File: config.mk
export PLATFORM = ihp-sg13g2
export DESIGN_NAME = uart_byte_rx_flat
export DESIGN_NICKNAME = d
export VERILOG_FILES = /design/src/rtl/uart_pkg.sv /design/src/rtl/uart_byte_rx_if.sv /design/src/rtl/uart_rx_sync.sv /design/src/rtl/uart_byte_rx.sv /design/src/flat_wrapper.sv
export SDC_FILE = /design/constraint.sdc
export NUM_CORES = 1
export LEC_CHECK = 0
export BUFFER_PORTS_ARGS = -buffer_cell sg13g2_buf_2
export CAP_MARGIN = 20
export CORE_UTILIZATION = 55
export CTS_CLUSTER_SIZE = 8
export DETAILED_ROUTE_END_ITERATION = 10
export GPL_ROUTABILITY_DRIVEN = 0
export GPL_TIMING_DRIVEN = 0
export PLACE_DENSITY = 0.85
export SYNTH_ARGS = -nofsm -noshare
export SYNTH_HDL_FRONTEND = slang
export SYNTH_SLANG_ARGS = --single-unit
export TNS_END_PERCENT = 50
File: constraint.sdc
create_clock -name sys_clk -period 3.35 [get_ports sys_clk]
set_input_delay 0.335 -clock sys_clk [delete_from_list [all_inputs] [get_ports sys_clk]]
set_output_delay 0.335 -clock sys_clk [all_outputs]
set_load 0.05 [all_outputs]
File: src/rtl/uart_pkg.sv
// Shared UART constants and FSM state encoding, used by uart_byte_tx and uart_byte_rx.
package uart_pkg;

  localparam logic [12:0] MCNT_BAUD = 13'd5207;
  localparam logic [12:0] MCNT_HALF = MCNT_BAUD >> 1;

  localparam logic START_BIT = 1'b0;
  localparam logic STOP_BIT  = 1'b1;

  typedef enum logic [2:0] {
    IDLE   = 3'd0,
    START  = 3'd1,
    DATA   = 3'd2,
    PARITY = 3'd3,
    STOP   = 3'd4
  } uart_state_e;

endpackage

File: src/rtl/uart_byte_rx_if.sv
// Receiver-to-fabric byte channel: received byte plus one-cycle done/error strobes.
interface uart_byte_rx_if;

  logic [7:0] rx_data;
  logic       rx_done;
  logic       rx_frame_err;
  logic       rx_parity_err;

  modport master (
    output rx_data,
    output rx_done,
    output rx_frame_err,
    output rx_parity_err
  );

  modport slave (
    input rx_data,
    input rx_done,
    input rx_frame_err,
    input rx_parity_err
  );

endinterface

File: src/rtl/uart_rx_sync.sv
// Two-flop synchroniser for the asynchronous uart_rx pin plus falling-edge detect.
module uart_rx_sync (
  input  logic sys_clk,
  input  logic sys_rst_n,
  input  logic uart_rx,
  output logic rx_sync,
  output logic rx_fall
);

  logic rx_s1_q, rx_s1_d;
  logic rx_s2_q, rx_s2_d;
  logic rx_d_q,  rx_d_d;

  always_comb begin
    rx_s1_d = uart_rx;
    rx_s2_d = rx_s1_q;
    rx_d_d  = rx_s2_q;
  end

  // Reset to the idle (high) line level so leaving reset never fakes a start edge.
  always_ff @(posedge sys_clk or negedge sys_rst_n) begin
    if (!sys_rst_n) begin
      rx_s1_q <= 1'b1;
      rx_s2_q <= 1'b1;
      rx_d_q  <= 1'b1;
    end else begin
      rx_s1_q <= rx_s1_d;
      rx_s2_q <= rx_s2_d;
      rx_d_q  <= rx_d_d;
    end
  end

  assign rx_sync = rx_s2_q;
  assign rx_fall = rx_d_q & ~rx_s2_q;

endmodule

File: src/rtl/uart_byte_rx.sv
// UART 8N1 byte receiver (8E1 when UART_RX_PARITY_EN is defined) with mid-bit sampling.
module uart_byte_rx #(
  parameter logic [12:0] MCNT_BAUD = uart_pkg::MCNT_BAUD,
  parameter logic [12:0] MCNT_HALF = MCNT_BAUD >> 1
) (
  input  logic           sys_clk,
  input  logic           sys_rst_n,
  input  logic           uart_rx,
  uart_byte_rx_if.master rx_bus
);

  import uart_pkg::*;

  logic rx_sync;
  logic rx_fall;

  uart_rx_sync u_sync (
    .sys_clk   (sys_clk),
    .sys_rst_n (sys_rst_n),
    .uart_rx   (uart_rx),
    .rx_sync   (rx_sync),
    .rx_fall   (rx_fall)
  );

  uart_state_e state_q, state_d;
  logic [12:0] baud_cnt_q, baud_cnt_d;
  logic [3:0]  bit_cnt_q, bit_cnt_d;
  logic [7:0]  shreg_q, shreg_d;
  logic [7:0]  rx_data_q, rx_data_d;
  logic        rx_done_q, rx_done_d;
  logic        frame_err_q, frame_err_d;
`ifdef UART_RX_PARITY_EN
  logic        parity_bit_q, parity_bit_d;
  logic        parity_err_q, parity_err_d;
`endif

  logic sample_stb;
  logic bit_end;

  assign sample_stb = (baud_cnt_q == MCNT_HALF);
  assign bit_end    = (baud_cnt_q == MCNT_BAUD);

  always_comb begin
    state_d     = state_q;
    bit_cnt_d   = bit_cnt_q;
    shreg_d     = shreg_q;
    rx_data_d   = rx_data_q;
    rx_done_d   = 1'b0;
    frame_err_d = 1'b0;
`ifdef UART_RX_PARITY_EN
    parity_bit_d = parity_bit_q;
    parity_err_d = 1'b0;
`endif

    case (state_q)
      IDLE: begin
        bit_cnt_d = 4'd0;
        if (rx_fall) begin
          state_d = START;
        end
      end
      START: begin
        if (sample_stb && (rx_sync != START_BIT)) begin
          state_d = IDLE;
        end else if (bit_end) begin
          state_d = DATA;
        end
      end
      DATA: begin
        if (sample_stb) begin
          shreg_d = {rx_sync, shreg_q[7:1]};
        end
        if (bit_end) begin
          if (bit_cnt_q == 4'd7) begin
            bit_cnt_d = 4'd0;
`ifdef UART_RX_PARITY_EN
            state_d   = PARITY;
`else
            state_d   = STOP;
`endif
          end else begin
            bit_cnt_d = bit_cnt_q + 4'd1;
          end
        end
      end
`ifdef UART_RX_PARITY_EN
      PARITY: begin
        if (sample_stb) begin
          parity_bit_d = rx_sync;
        end
        if (bit_end) begin
          state_d = STOP;
        end
      end
`endif
      // Leave at mid-stop so a start edge half a bit later is still caught.
      STOP: begin
        if (sample_stb) begin
          state_d = IDLE;
          if (rx_sync != STOP_BIT) begin
            frame_err_d = 1'b1;
`ifdef UART_RX_PARITY_EN
          end else if (parity_bit_q != ^shreg_q) begin
            parity_err_d = 1'b1;
`endif
          end else begin
            rx_data_d = shreg_q;
            rx_done_d = 1'b1;
          end
        end
      end
      default: begin
        state_d = IDLE;
      end
    endcase

    if ((state_q == IDLE) || (state_d == IDLE) || bit_end) begin
      baud_cnt_d = 13'd0;
    end else begin
      baud_cnt_d = baud_cnt_q + 13'd1;
    end
  end

  always_ff @(posedge sys_clk or negedge sys_rst_n) begin
    if (!sys_rst_n) begin
      state_q     <= IDLE;
      baud_cnt_q  <= 13'd0;
      bit_cnt_q   <= 4'd0;
      shreg_q     <= 8'h00;
      rx_data_q   <= 8'h00;
      rx_done_q   <= 1'b0;
      frame_err_q <= 1'b0;
`ifdef UART_RX_PARITY_EN
      parity_bit_q <= 1'b0;
      parity_err_q <= 1'b0;
`endif
    end else begin
      state_q     <= state_d;
      baud_cnt_q  <= baud_cnt_d;
      bit_cnt_q   <= bit_cnt_d;
      shreg_q     <= shreg_d;
      rx_data_q   <= rx_data_d;
      rx_done_q   <= rx_done_d;
      frame_err_q <= frame_err_d;
`ifdef UART_RX_PARITY_EN
      parity_bit_q <= parity_bit_d;
      parity_err_q <= parity_err_d;
`endif
    end
  end

  assign rx_bus.rx_data      = rx_data_q;
  assign rx_bus.rx_done      = rx_done_q;
  assign rx_bus.rx_frame_err = frame_err_q;
`ifdef UART_RX_PARITY_EN
  assign rx_bus.rx_parity_err = parity_err_q;
`else
  assign rx_bus.rx_parity_err = 1'b0;
`endif

endmodule

File: src/flat_wrapper.sv
// flat-port wrapper written by rule: the top's interface ports become plain ports
module uart_byte_rx_flat import uart_pkg::*;
#(
  parameter logic [12:0] MCNT_BAUD = uart_pkg::MCNT_BAUD,
  parameter logic [12:0] MCNT_HALF = MCNT_BAUD >> 1
)
  (sys_clk, sys_rst_n, uart_rx, rx_bus_rx_data, rx_bus_rx_done, rx_bus_rx_frame_err, rx_bus_rx_parity_err);
  uart_byte_rx_if rx_bus_i ();
  input  logic sys_clk;
  input  logic sys_rst_n;
  input  logic uart_rx;
  output wire logic [$bits(rx_bus_i.rx_data)-1:0] rx_bus_rx_data;
  output wire logic [$bits(rx_bus_i.rx_done)-1:0] rx_bus_rx_done;
  output wire logic [$bits(rx_bus_i.rx_frame_err)-1:0] rx_bus_rx_frame_err;
  output wire logic [$bits(rx_bus_i.rx_parity_err)-1:0] rx_bus_rx_parity_err;
  assign rx_bus_rx_data = rx_bus_i.rx_data;
  assign rx_bus_rx_done = rx_bus_i.rx_done;
  assign rx_bus_rx_frame_err = rx_bus_i.rx_frame_err;
  assign rx_bus_rx_parity_err = rx_bus_i.rx_parity_err;
  uart_byte_rx #(.MCNT_BAUD(MCNT_BAUD), .MCNT_HALF(MCNT_HALF)) u_core (.sys_clk(sys_clk), .sys_rst_n(sys_rst_n), .uart_rx(uart_rx), .rx_bus(rx_bus_i));
endmodule
==> impl_summary.md, run 1 <==
Floorplanning
The die height is between 100 and 150 µm. The initial core utilization is 0.5790. Pin placement for this block handled 14 I/O pins.

The die outline area is between 10000 and 15000 µm². The core box area is between 5000 and 6000 µm². The floorplan has 20 rows. The die boundary width is approximately 110 µm.

Tap insertion was completed with 0 tapcells.

Route
The total wire length is roughly 5100 µm. The total DRC errors in the routed layout is 0. Summing over every cut layer, the via total after detailed routing is approximately 1300. The routed length per placed instance is around 24 µm. The count of nets left with antenna violations once routing finished came out at 0.

The first-pass detailed-route iteration total is 4. Using the TritonRoute via totals, the vias-per-cell ratio works out to 6.333. The violation count after the first detailed-route iteration is approximately 110.

Timing
The pin slew with the least headroom to its limit is 276.2 ps. The final setup skew is 8.470 ps. The number of max-fanout violations in the final report came to 0. The final clock period utilization by the worst path is 0.4060. Setup repair after global routing left no endpoint under its margin. The final-report hold violation count came to 0. Setup violations remaining at the end of the flow were counted as 0. The tightest slew margin relative to the limit is 0.8898. Setup total negative slack on the finished layout was measured at 0 ps. The clock period minus final worst setup slack is around 1400 ps. The number of max-slew violations in the final report is 0.

The highest achievable clock rate is about 0.74 GHz.

Logic synthesis
The share of synthesized area in the top cell type comes to 0.5829. The distinct cell type count of the synthesized netlist is 30. By area the synthesized netlist is led by sg13g2_dfrbpq_1 58%, sg13g2_mux2_1 8.4%, sg13g2_nor2_1 3.8%. The net count after synthesis is ~180. The synthesized design spends more area on one cell type than any other, namely sg13g2_dfrbpq_1. Summing every instance area after synthesis gives 3446 µm². The post-synthesis average cell area is 19.92 µm². Counting flops and latches in the post-synthesis netlist gives 41. The cell count after synthesis came out at roughly 170. For this run, the number of Yosys warnings is 1. Of the synthesized area, sequential elements account for 0.5829.

Setup path
For the worst setup path, the data required time is around 3500 ps. The minimum setup slack among reg-to-reg paths is 1990 ps. The reg-to-reg startpoint is u_core.baud_cnt_q[2]$_DFF_PN0_. The source of the critical timing path is u_core.baud_cnt_q[2]$_DFF_PN0_.

STA classifies the critical path endpoint as a flop. The type of element launching the critical path is a flop. The depth of the worst register-to-register path is 7. For the worst setup path, the data arrival time is between 1000 and 1500 ps. The endpoint of the worst register-to-register path is u_core.baud_cnt_q[5]$_DFF_PN0_. The worst setup path is of the reg2reg kind. In this run the worst setup path terminates at u_core.baud_cnt_q[5]$_DFF_PN0_. The biggest fanout along the worst timing path is 8.

Flow run
Max-cap violations in this run came to 0.

Global route
The via count of the first global-routing pass is around 1300. The first global-routing pass estimated 8186 µm of wire. The Metal4 track demand over resource in global routing is 0. For this run, global-route usage on Metal3 was measured as 0.07851. The global router's overall resource usage is 0.05897. In the global route stage, Metal2 resource usage came out at 0.1685. In this run the most used layer during global routing was Metal2. Summed over all layers, the global routing overflow is 0. The number of antenna violations at the first check in global routing came to 0. Entering global routing, the biggest net connects 9 pins.

Placement
Buffers placed on the I/O ports in this run total 12. After legalization and detailed placement, the total HPWL measured approximately 3800 µm. Including well taps, the total number of placed cells is between 150 and 200.

Finish
The library cells used most frequently in the layout, excluding fill and tap cells, are 41 x sg13g2_dfrbpq_1, 18 x sg13g2_nor2_1, 17 x sg13g2_nand2_1, 16 x sg13g2_mux2_1, 15 x sg13g2_buf_2. The number of antenna diodes in the final layout is 0. The growth of design area from synthesis to finish is 9.953%. The library cell used most frequently in the layout, excluding fill and tap cells, is sg13g2_dfrbpq_1. The number of inserted filler cells in the final layout is ~300. The proportion of layout cells with a drive suffix above 1 is 0.1476. The count of cells in the finished layout, fillers not included, comes to 210. After the last flow step, the layout net total stands at about 210.

Clock network
The number of H-tree levels is 3. The buffer cell driving the clock tree root is sg13g2_buf_4. Buffers inserted to repair hold after CTS numbered 0.

For the worst-skew pair, the clock arrives at the later sink with an insertion delay of between 200 and 250 ps. Once the clock tree was built, the setup fixing pass inserted 0 buffers. The maximum count of clock buffers along a single path is 2. The number of gates resized after CTS was 0. TritonCTS built the clock tree.

The clock input transition at the sequential cells of the worst setup and hold paths is roughly 40 ps. The number of sinks driven by the clock tree is a little over 40. The number of clock buffers added by TritonCTS is 9.

Status
The run finished with clean final reports.

Power and ir drop
The analysis attributes to cell leakage a power of roughly 150 nW. The peak supply drop is slightly above 3 mV. In this run the power density over the cells is 261.0 nW/µm².

Min path
The worst hold path stage count is 0. In this run the worst hold path is classified as reg2reg.
==> metal layers <==
layer,vias up,wire length (µm)
Metal1,696,-
Metal4,3,125
Metal5,-,14
Metal2,601,2951
Metal3,30,1970
==> synthesized netlist by cell type <==
cell type / number
sg13g2_xnor2_1: 5
sg13g2_a221oi_1: 1
sg13g2_inv_1: 5
sg13g2_o21ai_1: 6
sg13g2_mux2_1: 16
sg13g2_and3_1: 3
sg13g2_nand2_1: 17
sg13g2_or2_1: 3
sg13g2_nand4_1: 4
sg13g2_tielo: 1
sg13g2_or4_1: 2
sg13g2_dfrbpq_1: 41
sg13g2_nand3_1: 9
sg13g2_nor4_2: 4
sg13g2_nor4_1: 2
sg13g2_nand3b_1: 1
sg13g2_nor3_2: 1
sg13g2_nor3_1: 3
sg13g2_nor2b_1: 1
sg13g2_a22oi_1: 1
sg13g2_a21oi_1: 3
sg13g2_buf_4: 1
sg13g2_buf_2: 3
sg13g2_a21o_1: 2
sg13g2_nand2b_1: 6
sg13g2_and2_1: 4
sg13g2_buf_1: 2
sg13g2_nor2_1: 18
sg13g2_xor2_1: 7
sg13g2_or2_2: 1
==> cell type report <==
class / count / area, µm² / share of cell area
Sequential cell: 41 / 2009 / 0.5302
Multi-Input combinational cell: 120 / 1346 / 0.3554
Timing Repair Buffer: 21 / 174.2 / 0.04598
Clock buffer: 9 / 130.6 / 0.03448
Buffer: 6 / 56.25 / 0.01485
Clock inverter: 7 / 38.10 / 0.01006
Inverter: 5 / 27.22 / 0.007184
Tie cell: 1 / 7.258 / 0.001916
==> report_power, final <==
group          internal, W  switching [W]
registers         0.000691      0.0000180
clock network     0.000105       0.000114
logic            0.0000254      0.0000353
total             0.000821       0.000167
==> state kept, by name (all words and copies together) (netlist names) <==
signal                      count
u_core.baud_cnt_q              13
u_core.bit_cnt_q                4
u_core.rx_bus.rx_data           8
u_core.rx_bus.rx_done           1
u_core.rx_bus.rx_frame_err      1
u_core.shreg_q                  8
u_core.state_q                  3
u_core.u_sync.rx_d_q            1
u_core.u_sync.rx_s1_q           1
u_core.u_sync.rx_sync           1
==> per-stage QoR <==
step	hold slack (ps)	power (W)	instance area, µm²	utilization	setup slack [ps]
final	195.7	0.0009887	3788	0.6366	1990
after floorplan	183.6	0.0007556	3446	-	2282
after global placement	184.5	0.0007710	3554	0.5973	2171
after global routing	192.4	0.001021	3788	0.6366	1891
after detailed placement	184.2	0.0007766	3620	0.6082	2010
after CTS	196.0	0.0009936	3788	0.6366	1989
==> worst max-delay path, cell delays in order, from the launching register on <==
cell and delay [ps]:
sg13g2_dfrbpq_1 210, sg13g2_or2_1 130, sg13g2_nor4_2 260, sg13g2_a221oi_1 180, sg13g2_o21ai_1 130, sg13g2_buf_2 100, sg13g2_buf_1 150, sg13g2_nor2_1 80
==> worst min path at each step <==
stage / from / endpoint / slack [ps]
floorplan: u_core.u_sync.rx_s1_q$_DFF_PN1_ / u_core.u_sync.rx_sync$_DFF_PN1_ / 180
global placement: u_core.u_sync.rx_s1_q$_DFF_PN1_ / u_core.u_sync.rx_sync$_DFF_PN1_ / 180
detailed placement: u_core.u_sync.rx_s1_q$_DFF_PN1_ / u_core.u_sync.rx_sync$_DFF_PN1_ / 180
CTS: u_core.u_sync.rx_s1_q$_DFF_PN1_ / u_core.u_sync.rx_sync$_DFF_PN1_ / 200
global route: uart_rx / u_core.u_sync.rx_s1_q$_DFF_PN1_ / 190
finish: u_core.u_sync.rx_s1_q$_DFF_PN1_ / u_core.u_sync.rx_sync$_DFF_PN1_ / 200
==> cells by family after synthesis <==
kind of cell              count (synthesis)  share of synthesized area
and+or+nand+nor                          79                     0.2175
xor gates and xnor gates                 12                    0.05055
buffers and inverters                    11                    0.02422
AOI/OAI and AO/OA                        13                    0.03843
DFF                                      41                     0.5829
other                                     1                   0.002106
muxes                                    16                    0.08426
Power figures use the tool's default switching activity.
==> inputs of run 2 (changes only) <==
==> constraint.sdc (replaced) <==
create_clock -name sys_clk -period 1.4 [get_ports sys_clk]
set_input_delay 0.14 -clock sys_clk [delete_from_list [all_inputs] [get_ports sys_clk]]
set_output_delay 0.14 -clock sys_clk [all_outputs]
set_load 0.05 [all_outputs]
==> run 2 against run 1 <==
Flip-flop and latch count unchanged. Sequential share of layout area down 0.53 points. Non-clock buffer count up 3. Critical path depth unchanged. Die area unchanged. Count of clock-buffer cells in the layout unchanged. Critical path type unchanged.
==> impl_summary.md, run 2 (synthesized netlist as in run 1, its figures left out) <==
Setup path
The largest individual stage delay along the critical path comes from the cell sg13g2_nor4_2. The largest single stage delay on the critical path is 240 ps. The buffering stage count on the worst path with inverters included is 2. The cell that appears most often on the critical path is sg13g2_buf_2. The worst setup path is captured at a flop.

Measured in cells, the most critical reg-to-reg path has a length of 7. The source of the critical timing path is u_core.baud_cnt_q[4]$_DFF_PN0_. The type of element launching the critical path is a flop. The reg-to-reg startpoint is u_core.baud_cnt_q[4]$_DFF_PN0_.

The kind of cell with the highest combined delay along the critical path is simple AND/OR/NAND/NOR gates. The minimum setup slack among reg-to-reg paths is 90 ps. In this run the critical register-to-register path is captured at u_core.baud_cnt_q[5]$_DFF_PN0_.

The critical path goes through nand2b_1, nor4_2, a221oi_1, o21ai_1, buf_2, buf_2, nor2_1. Data on the critical path arrives at its endpoint at between 1000 and 1500 ps. The biggest fanout along the worst timing path is 8. The critical path is of the reg2reg type. The critical path data required time is approximately 1500 ps.

Global route
The number of antenna violations at the first check in global routing is 0. The global-route wire length before repair is just over 8000 µm. The overall overflow remaining after global route is 0. The global router's overall resource usage is 0.05897. The via count of the first global-routing pass is ~1300. The maximum number of pins on one net before global-route repair is 9.

Finish
The number of antenna diodes is 0. After the last flow step, the layout net total stands at 211. The combined area of the multi-input logic cells is around 1300 µm².

For this run, the share of the core covered by cells in the final layout is 0.6430. The proportion of layout cells with a drive suffix above 1 is 0.1596. The register area is between 2000 and 2500 µm².

In the layout the commonest cells are 41 x sg13g2_dfrbpq_1, 18 x sg13g2_nor2_1, 17 x sg13g2_buf_2, 16 x sg13g2_nand2_1, 16 x sg13g2_mux2_1. The leading cell type in the layout, fill and taps excluded is sg13g2_dfrbpq_1. Counting the fill cells in the layout gives ~300.

More flip-flops sit in one register than any other, and that register is u_core.baud_cnt_q. The number of flip-flops under the largest register name is 13. The growth of design area from synthesis to finish is 11.06%.

Timing
The number of max-fanout violations in the final report is 0. Dividing the final minimum period by the clock period gives 0.9325. Headroom to the max-slew limit came out at 0.8897. Derived from the worst setup path, the maximum achievable clock frequency is 0.7660 GHz. The clock period minus final worst setup slack is 1305 ps. The final-report hold violation count was 0. For the final database, setup skew stands at 7.449 ps. The pin slew with the least headroom to its limit is between 200 and 300 ps. Setup violations remaining at the end of the flow were counted as 0. The number of max-slew violations in the final report is 0.

Power and ir drop
The reported leakage power is between 150 and 200 nW. Overall power consumption after layout is estimated at around 0.0024 W. Power spread over the standard cell area amounts to 618.9 nW/µm².

The peak supply drop is around 6.6 mV.

Floorplanning
For this configuration, the core starts out at a cell density of 0.5790. The die outline area is about 13000 µm². The count of standard-cell rows is 20. The die boundary width is around 110 µm. The region available for standard cell placement spans 5951 µm². The tap cell instance count is 0. During I/O placement, the number of pins put on the boundary was 14. The die height is between 100 and 150 µm.

Route
The via count of the routed design is 1331. The number of nets with antenna violations after detailed routing is 0. The total wire length is roughly 5200 µm. Using the TritonRoute via totals, the vias-per-cell ratio works out to between 6 and 7.

The violation count after the first detailed-route iteration is 130. Detailed routing placed a total of just under 2000 µm of wire on Metal3. The first detailed-routing pass ran for 4 iterations. The routed length on Metal2 is between 3000 and 4000 µm. The highest layer touched by signal routing is Metal4.

The total DRC errors in the routed layout is 0. After detailed routing, the average wire length per cell comes to 24.46 µm. Wire segments on Metal4 add up to roughly 210 µm in the final route.

Status
The flow ran to the end, and the final reports show no timing, DRC or antenna violations.

Clock network
The root buffer cell chosen for the clock tree is sg13g2_buf_4. The H-tree generated during clock tree synthesis spans 3 levels. The TritonCTS clock tree is done.

The clock input transition at the sequential cells of the worst setup and hold paths is 40 ps. The number of sinks driven by the clock tree is slightly above 40. The number of clock buffers added by TritonCTS is 9.

The maximum count of clock buffers along a single path is 2. Clock latency on the worst-skew pair, taken at its later pin, is ~230 ps.

Placement
The HPWL after detailed placement is between 3000 and 4000 µm. The count of buffers inserted at the top-level ports is 12.

Min path
The end of the worst hold path is u_core.u_sync.rx_sync$_DFF_PN1_. The worst hold-check path type is reg2reg. The worst hold path stage count is 0. The worst hold path begins at u_core.u_sync.rx_s1_q$_DFF_PN1_.

Flow run
The number of max-capacitance violations reported is 0.
-- run 2: metal layers --
metal,global-route usage,vias up
Metal1,-,702
Metal3,0.07851,35
Metal2,0.1685,594
Metal4,0,0
Metal5,0,-
-- run 2: layout make-up --
| cell class | instances | share of cell area |
|---|---|---|
| clock inverter | 7 | 0.009957 |
| tie | 1 | 0.001897 |
| timing repair buffer | 24 | 0.05453 |
| multi-input combinational | 120 | 0.3528 |
| sequential | 41 | 0.5249 |
| clock buffer | 9 | 0.03414 |
| inverter | 5 | 0.007112 |
| buffer | 6 | 0.01470 |
-- run 2: worst max-delay path by stage --
| stage | end | slack, ps | cells after the start |
|---|---|---|---|
| floorplan | u_core.rx_bus.rx_data[0]$_DFFE_PN0P_ | 330 | 6 |
| global placement | u_core.baud_cnt_q[6]$_DFF_PN0_ | 220 | 5 |
| detailed placement | u_core.baud_cnt_q[5]$_DFF_PN0_ | 60 | 7 |
| CTS | u_core.baud_cnt_q[5]$_DFF_PN0_ | 40 | 7 |
| global route | u_core.baud_cnt_q[5]$_DFF_PN0_ | -10 | 7 |
| finish | u_core.baud_cnt_q[5]$_DFF_PN0_ | 90 | 7 |
-- run 2: what timing repair did --
item | 4_1_cts | 5_1_grt
hold buffers | 0 | 1
endpoints found under the hold margin | 0 | 1
setup endpoints to repair | 0 | 15
setup buffers | 0 | 2
resized for setup | 0 | 3
-- run 2: stage by stage --
stage | instances | TNS [ps] | worst slack, ps | cell area [µm²] | hold slack [ps]
final | 213 | 0 | 94.52 | 3827 | 195.4
after global routing | 213 | -25.91 | -10.89 | 3827 | 199.7
after CTS | 210 | 0 | 38.87 | 3788 | 5.516
after detailed placement | 194 | 0 | 59.77 | 3620 | 184.2
after global placement | 185 | 0 | 221.1 | 3554 | 184.5
after floorplan | 173 | 0 | 331.7 | 3446 | 183.6
-- run 2: report_power, final --
| part | total [W] | switching [W] | internal [W] |
|---|---|---|---|
| clock network | 0.000520 | 0.000269 | 0.000251 |
| registers | 0.00170 | 0.0000433 | 0.00165 |
| logic | 0.000152 | 0.0000875 | 0.0000644 |
| total | 0.00237 | 0.000399 | 0.00197 |
==> inputs of run 3 (changes only) <==
--- a/config.mk
+++ b/config.mk
@@ -6,8 +6,9 @@
 export NUM_CORES = 1
 export LEC_CHECK = 0
 export BUFFER_PORTS_ARGS = -buffer_cell sg13g2_buf_2
-export CAP_MARGIN = 20
+export CORE_MARGIN = 22
 export CORE_UTILIZATION = 55
+export CTS_BUF_LIST = sg13g2_buf_4 sg13g2_buf_8
 export CTS_CLUSTER_SIZE = 8
 export DETAILED_ROUTE_END_ITERATION = 10
 export GPL_ROUTABILITY_DRIVEN = 0
==> run 3 against run 2 <==
Hold slack worse by 170 ps. Combinational power decreased by 4%. Non-clock buffer count fell by 1. Clock power down 2%. Wire length is 6.6% lower. Largest cell class unchanged.
==> impl_summary.md, run 3 (synthesized netlist as in run 1, its figures left out) <==
Min path
The worst hold path terminates at u_core.u_sync.rx_s1_q$_DFF_PN1_. The worst hold path begins at uart_rx. The worst hold path stage count is 2. The worst hold-check path type is in2reg.

Placement
Port buffering added 12 buffers. Once detailed placement completed, the half-perimeter wirelength came to between 3000 and 4000 µm.

Finish
The layout net count is 210. The area growth from synthesis to layout is 10.53%. The register area is between 2000 and 2500 µm². The multi-input combinational cells in the finished layout cover a total of roughly 1300 µm². The number of inserted filler cells in the final layout is ~280. In the final layout, the share of cells above drive strength 1 is 0.1557.

The library cells used most frequently in the layout, excluding fill and tap cells, are 41 x sg13g2_dfrbpq_1, 18 x sg13g2_nor2_1, 16 x sg13g2_nand2_1, 16 x sg13g2_buf_2, 16 x sg13g2_mux2_1. The register bank with the most flops is u_core.baud_cnt_q. The number of flip-flops under the largest register name is 13. The number of antenna diodes is 0. The leading cell type in the layout, fill and taps excluded is sg13g2_dfrbpq_1.

Setup path
The type of element launching the critical path is a flop. The critical path is of the reg2reg type. The worst setup path is captured at a flop. The number of cells on the worst reg-to-reg path is 6. The endpoint of the worst register-to-register path is u_core.shreg_q[6]$_DFFE_PN0P_. The reg-to-reg startpoint is u_core.baud_cnt_q[4]$_DFF_PN0_. The data arrival time of the critical path is ~1400 ps.

In this run the worst path has a maximum fanout of 8. For flop-to-flop paths, the worst setup slack is ~86 ps. For the worst setup path, the data required time is 1510 ps.

Timing
Static timing analysis puts the maximum clock frequency at roughly 0.76 GHz. The number of max-fanout violations in the final report is 0. The number of max-slew violations in the final report is 0.

For the pin with the worst max-slew slack, the measured transition is between 200 and 300 ps. The final clock period utilization by the worst path is 0.9385. The worst path in the final design needs a cycle of 1314 ps, including I/O delays and setup.

The final count of negative-setup-slack endpoints is 0. In this run the tightest slew margin relative to its limit is 0.8995. The setup total negative slack is 0 ps.

The final setup skew is 4.227 ps. Setup repair after global routing left no endpoint under its margin. The final-report hold violation count is 0.

Global route
The global router's overall resource usage is 0.04709. After global routing, the most crowded layer is Metal2. The fraction of Metal3 tracks used by global routing is 0.07125. The Metal2 track utilization from global routing is 0.1237. The global-route wire length before repair is 8092 µm. The maximum number of pins on one net before global-route repair is 9.

The number of antenna violations at the first check in global routing was 0. In the global route stage, Metal4 resource usage came out at 0. Global routing finished with a remaining overflow of 0. The via count of the first global-routing pass came to 1368.

Clock network
The TritonCTS clock tree is done. Buffers inserted during clock tree synthesis total 9. The maximum count of clock buffers along a single path is 2. The hold buffer count at CTS is 0. Clock latency on the worst-skew pair, taken at its later pin, is ~220 ps.

The clock input transition at the sequential cells of the worst setup and hold paths is ~40 ps. The H-tree was split into 3 levels. The buffer cell driving the clock tree root is sg13g2_buf_4.

Clock tree synthesis found a total of between 40 and 50 sinks.

Floorplanning
For this configuration, the core starts out at a cell density of 0.5790. The floorplan has 20 rows. The die height is ~120 µm. The tap cell instance count is 0. The die outline area is ~15000 µm². In this run the count of I/O pins placed on the die edge is 14. The die boundary width is around 120 µm.

The core region is roughly 6000 µm².

Power and ir drop
The power per unit of standard cell area is 617.4 nW/µm². Power comes to 0.002351 W. For this design the static power due to leakage is around 150 nW. Across the VDD grid, the largest voltage drop is ~2.6 mV.

Route
The total wire length is slightly below 5000 µm. The first detailed-routing pass took 4 iterations. After detailed routing, the number of remaining DRC violations is 0. The via count of the routed design is approximately 1300. Using the TritonRoute via totals, the vias-per-cell ratio works out to ~6.3.

The detailed router finished its first iteration with 92 violations. The routed length per placed instance is between 20 and 25 µm. The detail route stage leaves a number of antenna-violating nets equal to 0.

Status
The flow ran to the end, and the final reports show no timing, DRC or antenna violations.

Flow run
The tool flagged a number of max-cap violations equal to 0.
[run 3: cell count changes in the layout (fill, tap and decap cells not counted), sizes merged]
cell         previous run  this run
dlygate4sd3             1         0
[run 3: what timing repair did]
action	CTS	global route
setup buffers	0	2
endpoints found under the setup margin	0	9
endpoints found under the hold margin	0	0
gates resized for setup	0	2
[run 3: worst max path at each step]
stage,depth (start not counted),from,to,slack (ps)
floorplan,6,u_core.baud_cnt_q[2]$_DFF_PN0_,u_core.rx_bus.rx_data[0]$_DFFE_PN0P_,330
global placement,5,u_core.baud_cnt_q[2]$_DFF_PN0_,u_core.baud_cnt_q[6]$_DFF_PN0_,220
detailed placement,7,u_core.baud_cnt_q[2]$_DFF_PN0_,u_core.baud_cnt_q[7]$_DFF_PN0_,70
CTS,7,u_core.baud_cnt_q[2]$_DFF_PN0_,u_core.baud_cnt_q[7]$_DFF_PN0_,60
global route,6,u_core.baud_cnt_q[4]$_DFF_PN0_,u_core.shreg_q[6]$_DFFE_PN0P_,5
finish,6,u_core.baud_cnt_q[4]$_DFF_PN0_,u_core.shreg_q[6]$_DFFE_PN0P_,90
[run 3: worst max-delay path: stages (launching register included)]
cell and delay [ps]:
sg13g2_dfrbpq_1 220, sg13g2_nand2b_1 110, sg13g2_nor4_2 240, sg13g2_nand4_1 170
sg13g2_buf_2 120, sg13g2_buf_1 170, sg13g2_mux2_1 170
[run 3: cell type report]
cell class | instances | area share
Sequential cell | 41 | 0.5274
Multi-Input combinational cell | 120 | 0.3545
Inverter | 5 | 0.007146
Clock buffer | 9 | 0.03430
Buffer | 6 | 0.01477
Tie cell | 1 | 0.001906
Timing Repair Buffer | 23 | 0.05002
Clock inverter | 7 | 0.01000
[run 3: through the flow]
| step | area (µm²) | util | hold WS, ps | setup slack [ps] | std cells |
|---|---|---|---|---|---|
| 4_1_cts | 3788 | 0.6366 | 17.06 | 61.66 | 210 |
| 3_5_place_dp | 3620 | 0.6082 | 188.1 | 68.04 | 194 |
| 6_report | 3808 | 0.6399 | 22.94 | 86.17 | 212 |
| 3_3_place_gp | 3554 | 0.5973 | 184.5 | 218.8 | 185 |
| 5_1_grt | 3808 | 0.6399 | 2.487 | 4.609 | 212 |
| 2_1_floorplan | 3446 | - | 183.6 | 331.7 | 173 |
[run 3: metal layers]
metal	routed length [µm]	vias to the layer above
Metal5	0	-
Metal4	110	0
Metal3	2028	24
Metal1	-	698
Metal2	2727	610
[run 3: report_power, final]
part / switching (W) / internal (W)
clock: 0.000257 / 0.000251
sequential: 0.0000433 / 0.00165
combinational: 0.0000834 / 0.0000628
total: 0.000384 / 0.00197
